`src/rtl/noc_pkg.sv`:
```
// noc_pkg: shared packet geometry and output identifiers for the NoC demux
package noc_pkg;
    localparam int WIDTH_PACKAGE = 33;
    localparam int DEST_BIT = 32;
    localparam int OUT0 = 0;
    localparam int OUT1 = 1;
    typedef logic [WIDTH_PACKAGE-1:0] packet_t;
endpackage

```
`src/rtl/noc_sync_fifo.sv`:
```
// noc_sync_fifo: circular-buffer FIFO with occupancy count 0..DEPTH
module noc_sync_fifo #(
    parameter int WIDTH = 33,
    parameter int DEPTH = 2,
    localparam int AW = $clog2(DEPTH),
    localparam int CW = $clog2(DEPTH + 1)
) (
    input  logic             clk,
    input  logic             rst_n,
    input  logic             push,
    input  logic [WIDTH-1:0] wdata,
    input  logic             pop,
    output logic [WIDTH-1:0] rdata,
    output logic             full,
    output logic             empty,
    output logic [CW-1:0]    count
);
    logic [WIDTH-1:0] mem_q [DEPTH];
    logic [AW-1:0]    wr_q, rd_q;
    logic [CW-1:0]    cnt_q, cnt_d;
    logic             do_push, do_pop;

    assign full    = cnt_q == CW'(DEPTH);
    assign empty   = cnt_q == '0;
    assign count   = cnt_q;
    assign rdata   = mem_q[rd_q];
    assign do_push = push & ~full;
    assign do_pop  = pop & ~empty;
    assign cnt_d   = cnt_q + CW'(do_push) - CW'(do_pop);

    // storage is cleared too so the output data reads 0 while in reset
    always_ff @(posedge clk or negedge rst_n) begin
        if (!rst_n) begin
            wr_q  <= '0;
            rd_q  <= '0;
            cnt_q <= '0;
            for (int i = 0; i < DEPTH; i++) mem_q[i] <= '0;
        end else begin
            cnt_q <= cnt_d;
            if (do_push) begin
                mem_q[wr_q] <= wdata;
                wr_q        <= wr_q + AW'(1);
            end
            if (do_pop) rd_q <= rd_q + AW'(1);
        end
    end
endmodule

```
`src/rtl/noc_demux_2channel.sv`:
```
// noc_demux_2channel: steers a merged packet stream to one of two FIFO-buffered
// outputs by a destination bit, with per-output delivery counters.
module noc_demux_2channel #(
    parameter int WIDTH_PACKAGE = noc_pkg::WIDTH_PACKAGE,
    parameter int DEST_BIT      = noc_pkg::DEST_BIT,
    parameter int DEPTH         = 2,
    parameter int CNT_W         = 16
) (
    input  logic                     clk,
    input  logic                     rst_n,
    input  logic [WIDTH_PACKAGE-1:0] in_data,
    input  logic                     in_valid,
    output logic                     in_ready,
    output logic [WIDTH_PACKAGE-1:0] out0_data,
    output logic                     out0_valid,
    input  logic                     out0_ready,
    output logic [WIDTH_PACKAGE-1:0] out1_data,
    output logic                     out1_valid,
    input  logic                     out1_ready,
    output logic [CNT_W-1:0]         cnt0,
    output logic [CNT_W-1:0]         cnt1
);
    import noc_pkg::*;
    localparam int CW = $clog2(DEPTH + 1);

    logic [WIDTH_PACKAGE-1:0] hold_data_q, hold_data_d;
    logic                     hold_valid_q, hold_valid_d;
    logic                     rdy_q;
    logic [CNT_W-1:0]         cnt0_q, cnt0_d, cnt1_q, cnt1_d;
    logic                     dispatch, accept;
    logic [1:0]               push, pop, full, empty, ready, valid;
    logic [WIDTH_PACKAGE-1:0] rdata [2];
    logic [CW-1:0]            count [2];

    assign ready = {out1_ready, out0_ready};

    for (genvar k = 0; k < 2; k++) begin : g_fifo
        assign push[k]  = dispatch & (hold_data_q[DEST_BIT] == 1'(k));
        assign pop[k]   = ready[k] & ~empty[k];
        assign valid[k] = count[k] != '0;
        noc_sync_fifo #(.WIDTH(WIDTH_PACKAGE), .DEPTH(DEPTH)) u_fifo (
            .clk  (clk),
            .rst_n(rst_n),
            .push (push[k]),
            .wdata(hold_data_q),
            .pop  (pop[k]),
            .rdata(rdata[k]),
            .full (full[k]),
            .empty(empty[k]),
            .count(count[k])
        );
    end

    // no bypass: a full target blocks the hold stage even if it pops this cycle
    always_comb begin
        dispatch     = hold_valid_q & ~full[hold_data_q[DEST_BIT]];
        in_ready     = rdy_q & (~hold_valid_q | dispatch);
        accept       = in_valid & in_ready;
        hold_valid_d = accept | (hold_valid_q & ~dispatch);
        hold_data_d  = accept ? in_data : hold_data_q;
        cnt0_d       = cnt0_q + CNT_W'(pop[OUT0]);
        cnt1_d       = cnt1_q + CNT_W'(pop[OUT1]);
    end

    assign out0_data  = rdata[OUT0];
    assign out1_data  = rdata[OUT1];
    assign out0_valid = valid[OUT0];
    assign out1_valid = valid[OUT1];
    assign cnt0       = cnt0_q;
    assign cnt1       = cnt1_q;

    always_ff @(posedge clk or negedge rst_n) begin
        if (!rst_n) begin
            hold_valid_q <= 1'b0;
            hold_data_q  <= '0;
            rdy_q        <= 1'b0;
            cnt0_q       <= '0;
            cnt1_q       <= '0;
        end else begin
            hold_valid_q <= hold_valid_d;
            hold_data_q  <= hold_data_d;
            rdy_q        <= 1'b1;
            cnt0_q       <= cnt0_d;
            cnt1_q       <= cnt1_d;
        end
    end
endmodule

```
`config.mk`:
```
export PLATFORM = asap7
export DESIGN_NAME = noc_demux_2channel
export DESIGN_NICKNAME = d
export VERILOG_FILES = /design/src/rtl/noc_pkg.sv /design/src/rtl/noc_sync_fifo.sv /design/src/rtl/noc_demux_2channel.sv
export SDC_FILE = /design/constraint.sdc
export NUM_CORES = 1
export LEC_CHECK = 0
export BUFFER_PORTS_ARGS = -buffer_cell BUFx2_ASAP7_75t_R
export CAP_MARGIN = 20
export CORE_MARGIN = 1.2
export CORE_UTILIZATION = 52
export CORNER = TC
export CTS_CLUSTER_DIAMETER = 25
export CTS_CLUSTER_SIZE = 14
export DETAILED_ROUTE_END_ITERATION = 8
export GPL_TIMING_DRIVEN = 0
export HOLD_SLACK_MARGIN = 12.0
export PLACE_DENSITY_LB_ADDON = 0.08
export SLEW_MARGIN = 20
export SYNTH_ARGS = -nofsm -noshare
export SYNTH_HDL_FRONTEND = slang
export SYNTH_HIERARCHICAL = 1
export SYNTH_MINIMUM_KEEP_SIZE = 0
export SYNTH_SLANG_ARGS = --single-unit
```
`constraint.sdc`:
```
# times in ps, capacitances in fF
create_clock -name clk -period 350 [get_ports clk]
set_input_delay 70 -clock clk [delete_from_list [all_inputs] [get_ports clk]]
set_output_delay 70 -clock clk [all_outputs]
set_load 3 [all_outputs]
```
; After elaboration in Yosys (flattened, before gate mapping)
; Index checks and enable logic that the tools add are counted.
[word_totals]
register_bits = 207
in_bits = 38
out_inout_bits = 101
word_cells = 80
[op_classes]
add_sub_neg = 10
n_lt_le_gt_ge = 7
n_eq_ne = 2
n_mux = 14
n_bitwise = 26
n_reduce_logical = 6
[ops]
columns = cell, count
row1 = 33-bit 2-to-1 mux, 8
row2 = 66-bit bitwise mux, 2
row3 = 33-bit demux with 1-bit select, 2
row4 = 16-bit by 1-bit adder with 16-bit output, 2
row5 = 1-bit bitwise AND, 12
row6 = "2-bit greater-or-equal comparator, second input constant", 4
row7 = 1-bit NOT, 8
row8 = 1-bit NOT with 2-bit output, 4
row9 = "1-bit adder, second input constant", 4
row10 = 2-bit by 1-bit adder with 2-bit output, 2
row11 = "2-bit == test, second input constant", 2
row12 = 2-bit logical NOT, 2
row13 = "2-bit by 1-bit < comparator with 1-bit output, second input constant", 2
row14 = 2-bit nonzero test, 2
row15 = 2-bit by 1-bit subtractor with 2-bit output, 2
row16 = 1-bit logical AND, 2
row17 = "1-bit by 2-bit < comparator with 1-bit output, second input constant", 1
row18 = 1-bit 2-to-1 mux, 2
row19 = 1-bit bitwise OR, 2

; Logic depth before layout (Yosys ltp)
; Gate-level depths: netlist of the first run.
[logic_depth]
word_depth = 9
ltp_mapped = 10
ltp_nobuf = 8

; Modules after synthesis
; The synthesis of the first run kept the hierarchy.
[by_module_without_submodules]
columns = module, n_inst, cells_per_inst, area_per_inst_um2, seq_area_each_um2
row1 = noc_sync_fifo, 2, 348, 51.059, 26.536
row2 = noc_demux_2channel, 1, 305, 50.957, 25.398

; Least setup slack after synthesis of the first run
; Ideal clock, no wire load.
[synth_timing]
path_kind = reg-to-reg
from = register hold_valid_q
to = register g_fifo[0].u_fifo/mem_q[23] in the netlist's numbering
setup_ps = 18.8
arrival_ps = 318.1
required_ps = 331.2
setup_slack_ps = 13.0
path_stages_with_launch = 10
path_buffers = 3
period_less_slack_ps = 337.0
cell_sequence = DFFASRHQNx1 INVx1 BUFx2 AND3x1 INVx1 AO211x2 BUFx6f BUFx6f NAND2x1 OA21x2
[synth_via]
elab_chain_len = 3
[synth_lines]
columns = element, line_no
row1 = start: declaration, noc_demux_2channel.sv:27  ; logic hold_valid_q, hold_valid_d;
row2 = start signal: assignment, noc_demux_2channel.sv:80  ; hold_valid_q <= hold_valid_d;
row3 = 1-bit bitwise AND, noc_demux_2channel.sv:56  ; dispatch = hold_valid_q & ~full[hold_data_q[DEST_BIT]];
row4 = 1-bit bitwise AND, noc_demux_2channel.sv:38  ; assign push[k] = dispatch & (hold_data_q[DEST_BIT] == 1'(k));
row5 = via push[0], noc_demux_2channel.sv:31  ; logic [1:0] push, pop, full, empty, ready, valid;
row6 = 1-bit bitwise AND, noc_sync_fifo.sv:27  ; assign do_push = push & ~full;
row7 = end signal: indexed assignment, noc_sync_fifo.sv:41  ; mem_q[wr_q] <= wdata;
row8 = end: declaration, noc_sync_fifo.sv:18  ; logic [WIDTH-1:0] mem_q [DEPTH];
; The timed path passes the listed nets, and every way through them passes these cells.
; A chain may end at the register's enable or synchronous reset.

; Worst setup path after layout of the first run
[layout_timing]
from = register g_fifo[1].u_fifo.rd_q
to = output port out1_data[22]
[layout_via]
elab_chain_len = 4
[layout_lines]
columns = element, line_no
row1 = start: declaration, noc_sync_fifo.sv:19  ; logic [AW-1:0] wr_q, rd_q;
row2 = start signal: assignment, noc_sync_fifo.sv:44  ; if (do_pop) rd_q <= rd_q + AW'(1);
row3 = 1-bit NOT with 2-bit output (not written as such), noc_sync_fifo.sv:26  ; assign rdata = mem_q[rd_q];
row4 = 33-bit 2-to-1 mux (not written as such) (3 in a row), noc_sync_fifo.sv:26
row5 = end: declaration, noc_demux_2channel.sv:17  ; output logic [WIDTH_PACKAGE-1:0] out1_data,
; No other way between the ends. The select of a mux whose other input is x is not followed.

==> results of run 1 <==
area by class of cell:
type	instances	area [sq um]	area share [%]
sequential	207	78.5	41.4
multi-input combinational	578	62.6	33.0
timing repair buffer	198	18.4	9.72
tie	208	9.10	4.80
buffer	57	7.10	3.75
inverter	154	6.85	3.62
tap	124	3.62	1.91
clock buffer	20	3.31	1.75
through the flow:
stage          setup WS (ps)  setup TNS [ps]  hold WS (ps)  total power, mW  util (%)
3_3_place_gp            -105          -18939          65.6             3.07      61.5
4_1_cts                -10.2           -13.1          12.2             3.57      64.8
3_5_place_dp           -29.5            -680          66.1             3.09      61.9
5_1_grt                -11.6            -517          14.8             3.85      66.3
2_1_floorplan           13.0               0          48.8             2.65         -
6_report               -1.07           -1.99          21.7             3.72      66.3
metal layers:
metal / track usage, % / routed length [um] / vias up
M2: 24.6 / 1220 / 5782
M5: 2.00 / 96 / 0
M3: 21.3 / 1620 / 690
M6: 0 / 0 / 0
M7: 0 / 0 / -
M4: 2.33 / 355 / 96
M1: - / - / 3797
what timing repair did:
action	4_1_cts	5_1_grt
gates resized for setup	45	89
gates cloned	0	1
hold buffers	36	1
setup endpoints to repair	103	121
endpoints found under the hold margin	102	1
setup buffers	13	5
worst min-delay path, stage by stage:
cell and delay [ps]:
BUFx2 17, AND3x1 16, XNOR2x2 25
flip-flops by register name, indices dropped and copies added, names as in the netlist:
register             cells
g_fifo.u_fifo/mem_q    132
hold_data_q             33
cnt0                    16
cnt1                    16
g_fifo.u_fifo/count      4
g_fifo.u_fifo/rd_q       2
g_fifo.u_fifo/wr_q       2
hold_valid_q             1
rdy_q                    1
worst paths after layout:
check                                                  end
worst min-delay path                               cnt0[1]
max in group asynchronous                         cnt1[10]
worst min register to register                    cnt1[15]
worst max register to register  g_fifo[0].u_fifo/mem_q[23]
min in group asynchronous        g_fifo[1].u_fifo/count[0]
worst max-delay path                         out1_data[22]
logic make-up after synthesis:
logic type      synth area share (%)
compound gates                  21.8
flops                           51.3
simple gates                    15.0
other cells                   0.0857
buf+inv                         8.41
xor+xnor                        3.44
power by group:
group          internal (mW)  leakage, nW  switching (mW)
Sequential              1.09         37.4           0.232
Combinational           1.06         89.1           0.935
Clock                  0.183         4.48           0.218
placed cells by master, fill, tap and decap left out, types with 10 or more instances in the layout:
master         n
DFFASRHQNx1  207
BUFx2        148
NAND2x2       15
BUFx8         17
AO211x2       35
BUFx6f        46
OR3x1         16
AO21x1        56
NAND2x1      118
NOR2x1        67
INVx1        149
TIEHIx1      208
AND2x2        10
BUFx3         45
AO21x2        20
XNOR2x2       19
OA21x2       165
==> results.sh, run 1 <==
export IMPL_cts_root_buf="BUFx4"
export IMPL_firstDrtPassIters=4
export IMPL_finClkSkew_ps=6.79
export IMPL_design_area_sq_um=189
export IMPL_outcome="finished with violations"
export IMPL_yosysTopAreaCell="DFFASRHQNx1"
export IMPL_vias=10365
export IMPL_initial_utilization_pct=53.6
export IMPL_crit_path_frequent_cell="BUFx6f"
export IMPL_detail_route_wl_per_cell_um=2.13
export IMPL_final_cells=1546
export IMPL_crit_start="g_fifo[1].u_fifo/rd_q"
export IMPL_placed_cells=1470
export IMPL_synth_avg_cell_area_sq_um=0.153
export IMPL_synth_distinct_cells=28
export IMPL_leakagePower_nw=131
export IMPL_antenna_cells=0
export IMPL_numPortBuffers=138
export IMPL_r2r_start="g_fifo[0].u_fifo/count[1]"
export IMPL_synth_most_common_cell="DFFASRHQNx1"
export IMPL_crit_type="reg -> out"
export IMPL_endpoint_kind="output port"
export IMPL_ys_top_cells_by_area="DFFASRHQNx1 (51%), OA21x2 (11%), NAND2x1 (7.6%)"
export IMPL_r2r_cells=11
export IMPL_synth_seq_cells=207
export IMPL_place_gp_congestion=0.544
export IMPL_drc_errors=0
export IMPL_async_reset_ff_share_pct=100
export IMPL_crit_cells=5
export IMPL_fmax_mhz=2850
export IMPL_die_w_um=19.6
export IMPL_viasPerCell=6.70
export IMPL_setup_ws_ps=-1.07
export IMPL_cts_sinks=207
export IMPL_finalCritPeriodShare_pct=100
export IMPL_power_density_nw_per_um2=19600
export IMPL_start_kind="flop"
export IMPL_clock_path_buffers=3
export IMPL_area_growth_pct=23.8
export IMPL_grt_pass1_vias=9403
export IMPL_drtIter0Drc=247
export IMPL_wl_um=3290
export IMPL_postRouteAntennaNets=0
export IMPL_grt_pass1_wl_um=5080
export IMPL_syn_cell_area_sq_um=153
export IMPL_hold_path_class="in -> reg"
export IMPL_crit_slowest_cell="DFFASRHQNx1"
export IMPL_ff2ff_setup_slack_ps=15
export IMPL_h_tree_depth=1
export IMPL_ys_flop_type="DFFASRHQNx1"
export IMPL_finalSetupViolations=5
export IMPL_fin_nets=1460
export IMPL_yosysSeqAreaShare_pct=51.3
export IMPL_path_delay_family="flip-flops"
export IMPL_placed_area_sq_um=177
export IMPL_cap_violations=0
export IMPL_synth_top_area_share_pct=51.3
export IMPL_numCtsBuffers=18
export IMPL_slowest_delay_ps=78
export IMPL_violations="setup timing"
export IMPL_yosysWarnings=34
export IMPL_hold_path_depth=3
export IMPL_die_height_um=19.6
export IMPL_synthCells=1001
export IMPL_core_sq_um=286
export IMPL_ir_drop_v=0.00759
export IMPL_dpl_hpwl_um=2260
export IMPL_grt_max_degree=73
export IMPL_fp_dieArea_sq_um=382
export IMPL_synth_commonest_cells="DFFASRHQNx1 (207), OA21x2 (165), INVx1 (150), NAND2x1 (133), NOR2x1 (67)"
export IMPL_critPathBufInv=3
export IMPL_slew_viol_final=0
export IMPL_overflow=0
export IMPL_worstPathRequired_ps=280
export IMPL_grt_use_total_pct=10.3
export IMPL_finalHoldViolations=0
export IMPL_clkLatencyLatePin_ps=92
export IMPL_timing_slew_headroom_pct=52.0
export IMPL_fillers=1505
export IMPL_post_route_min_period_ps=351
export IMPL_critPathArrivalTime_ps=281
export IMPL_tightest_slew_ps=153
export IMPL_clkSlewWorstSetupHoldPaths_ps=18
export IMPL_cp_max_fo=6
export IMPL_worstHoldStart="out0_ready"
export IMPL_io_pins=139
export IMPL_layout_drive_gt1_share_pct=39.7
export IMPL_rows=62
export IMPL_worstPathCellList="BUFx6f, BUFx4f, NAND2x1, OA21x2, BUFx6f"
export IMPL_tritoncts="built"
export IMPL_rsz0062_at_grt="true"
Note: power is estimated with default switching activity, not from simulation.
==> run 2, diff against run 1 <==
CTS_CLUSTER_DIAMETER = 15   (was 25)
SYNTH_HIERARCHICAL = unset   (was 1)
SYNTH_MINIMUM_KEEP_SIZE = unset   (was 0)
==> run 2 against run 1 <==
Net effect: the run still ends with setup timing unresolved; sequential share of layout area increased by 1.5 points; setup slack got worse by 1.2 ps; synthesized cell count decreased by 5.3%; utilization increased by 0.21 points; sequential cell count unchanged; critical path depth unchanged; total power decreased by 8.4%; non-clock buffer count increased by 15; clock power about the same; largest power group unchanged; highest routed layer unchanged.
==> results.sh, run 2 <==
export IMPL_cap_violations=0
export IMPL_slew_viol_final=0
export IMPL_cts_root_buf="BUFx4"
export IMPL_crit_type="reg -> out"
export IMPL_yosysTopAreaCell="DFFASRHQNx1"
export IMPL_dpl_hpwl_um=2300
export IMPL_violations="setup timing"
export IMPL_fp_dieArea_sq_um=366
export IMPL_grt_pass1_wl_um=5030
export IMPL_top_register="g_fifo.u_fifo.mem_q"
export IMPL_p_sw_mw=1.30
export IMPL_synthCells=948
export IMPL_place_gp_congestion=0.564
export IMPL_yosysWarnings=1
export IMPL_crit_slowest_cell="DFFASRHQNx1"
export IMPL_ys_flop_type="DFFASRHQNx1"
export IMPL_p_total_mw=3.41
export IMPL_critPathBufInv=2
export IMPL_clkLatencyLatePin_ps=92
export IMPL_leakagePower_nw=124
export IMPL_path_delay_family="flip-flops"
export IMPL_power_frac_seq_pct=39.7
export IMPL_numCtsBuffers=18
export IMPL_io_pins=139
export IMPL_critPathArrivalTime_ps=282
export IMPL_post_route_min_period_ps=352
export IMPL_grt_pass1_vias=9557
export IMPL_timing_slew_headroom_pct=52.5
export IMPL_synth_seq_cells=207
export IMPL_combPwrFrac_pct=48.6
export IMPL_clock_path_buffers=3
export IMPL_clkSlewWorstSetupHoldPaths_ps=18
export IMPL_largest_register_ffs=132
export IMPL_cp_max_fo=5
export IMPL_drtIter0Drc=212
export IMPL_worstPathRequired_ps=280
export IMPL_ir_drop_v=0.0112
export IMPL_drc_errors=0
export IMPL_antenna_cells=0
export IMPL_final_cell_mix="TIEHIx1 (208), DFFASRHQNx1 (207), BUFx2 (205)"
export IMPL_placed_cells=1417
export IMPL_syn_cell_area_sq_um=146
export IMPL_fmax_mhz=2840
export IMPL_overflow=0
export IMPL_finalCritPeriodShare_pct=101
export IMPL_synth_commonest_cells="DFFASRHQNx1 (207), AOI21x1 (142), AND3x1 (114), INVx1 (114), OA21x2 (87)"
export IMPL_sw_frac_of_total_pct=38.3
export IMPL_grt_use_total_pct=10.6
export IMPL_tritoncts="built"
export IMPL_ys_top_cells_by_area="DFFASRHQNx1 (54%), AOI21x1 (11%), AND3x1 (6.8%)"
export IMPL_synth_avg_cell_area_sq_um=0.154
export IMPL_grt_max_degree=84
export IMPL_detail_route_wl_per_cell_um=2.17
export IMPL_endpoint_kind="output port"
export IMPL_die_w_um=19.1
export IMPL_finClkSkew_ps=6.76
export IMPL_postRouteAntennaNets=0
export IMPL_clockPowerShare_pct=11.7
export IMPL_tightest_slew_ps=152
export IMPL_core_sq_um=275
export IMPL_setup_ws_ps=-2.24
export IMPL_worstPathCellList="INVx2, OR3x1, AO21x2, AND2x4, BUFx6f"
export IMPL_synth_distinct_cells=22
export IMPL_h_tree_depth=1
export IMPL_fin_nets=1420
export IMPL_die_height_um=19.1
export IMPL_yosysSeqAreaShare_pct=53.8
export IMPL_cts_sinks=207
export IMPL_viasPerCell=6.96
export IMPL_internal_power_mw=2.10
export IMPL_finalSetupViolations=6
export IMPL_vias=10466
export IMPL_synth_top_area_share_pct=53.8
export IMPL_start_kind="flop"
export IMPL_synth_most_common_cell="DFFASRHQNx1"
export IMPL_outcome="finished with violations"
export IMPL_finalHoldViolations=0
export IMPL_final_cells=1504
export IMPL_reg_top3="g_fifo.u_fifo.mem_q (132), hold_data_q (33)"
export IMPL_slowest_delay_ps=74
export IMPL_area_growth_pct=25.4
export IMPL_power_density_nw_per_um2=18600
export IMPL_numPortBuffers=138
export IMPL_rows=61
export IMPL_firstDrtPassIters=3
export IMPL_async_reset_ff_share_pct=100
export IMPL_hold_path_class="in -> async"
export IMPL_initial_utilization_pct=53.1
export IMPL_wl_um=3260
export IMPL_layout_drive_gt1_share_pct=32.1
export IMPL_rsz0062_at_grt="true"
export IMPL_final_common_cell="TIEHIx1"
-- run 2: cell count changes after synthesis, moves of 20 or more --
cell	previous run	this run
OA21x2	165	87
AND3x1	4	114
AO21x2	20	0
AO211x2	35	0
INVx1	150	114
NOR2x1	67	4
NAND2x1	133	83
AOI21x1	2	142
BUFx2	31	62
-- run 2: what timing repair did --
action,in CTS,in global routing
endpoints found under the setup margin,64,67
hold endpoints to repair,88,20
cloned,0,1
setup buffers,10,1
pin swaps,2,8
hold buffers,35,20
resized for setup,62,71
-- run 2: stage by stage --
stage	area [sq um]	utilization (%)	setup TNS (ps)	hold slack (ps)	setup slack (ps)
global route	183	66.5	-428	12.1	-12.5
detailed placement	169	61.7	0	56.7	0.0865
finish	183	66.5	-7.15	12.5	-2.24
floorplan	155	-	0	48.8	21.7
CTS	178	64.7	-25.3	12.4	-23.4
global placement	168	61.3	-18718	57.2	-111
-- run 2: final cells by class --
| type | instances | area [sq um] |
|---|---|---|
| timing repair buffer | 209 | 18.9 |
| sequential | 207 | 78.5 |
| inverter | 114 | 5.02 |
| clock buffer | 20 | 3.31 |
| fill | 1504 | 92.0 |
| tap | 122 | 3.56 |
| buffer | 61 | 6.01 |
| tie | 208 | 9.10 |
| multi-input combinational | 563 | 58.5 |
-- run 2: cells by family (layout without fill, tap and decap cells) --
logic type | after synthesis | count (layout) | synth area share [%]
AO/OA/AOI/OAI | 284 | 284 | 20.9
XOR/XNOR | 33 | 33 | 3.66
buffers and inverters | 177 | 404 | 6.62
flip-flops | 207 | 207 | 53.8
other | 1 | 208 | 0.0300
AND/OR/NAND/NOR | 246 | 246 | 14.9
-- run 2: power by group through the flow --
| stage | clock network [mW] | logic [mW] | registers [mW] |
|---|---|---|---|
| floorplan | 0 | 1.07 | 1.33 |
| global placement | 0 | 1.43 | 1.37 |
| detailed placement | 0 | 1.45 | 1.37 |
| CTS | 0.403 | 1.54 | 1.35 |
| global route | 0.422 | 1.73 | 1.37 |
| finish | 0.398 | 1.66 | 1.35 |
-- run 2: final timing paths --
kind | slack, ps | cells past startpoint | endpoint | from
setup / recovery | -2 | 5 | in_ready | hold_data_q[32]
hold / removal | 12 | 3 | g_fifo[0].u_fifo.mem_q[18] | rst_n
setup reg to reg | 12 | 8 | g_fifo[1].u_fifo.mem_q[64] | hold_data_q[32]
hold reg to reg | 57 | 1 | g_fifo[0].u_fifo.mem_q[3] | g_fifo[0].u_fifo.mem_q[3]
max in group asynchronous | 217 | 4 | cnt0[6] | rst_n
min in group clk | 16 | 3 | hold_data_q[18] | in_data[18]
-- run 2: worst min-delay path, delay by kind of cell --
kind                   cells  cell delay (ps)
buffers and inverters      3               61
-- run 2: per-layer routing --
layer | vias up | GRT usage, % | share of wire [%] | wire length, um
M3 | 721 | 21.8 | 50 | 1630
M6 | 0 | 0 | 0 | 0
M5 | 0 | 2.05 | 2.7 | 88
M4 | 100 | 2.31 | 11 | 362
M2 | 5880 | 26.1 | 36 | 1180
M7 | - | 0 | 0 | 0
M1 | 3765 | - | - | -
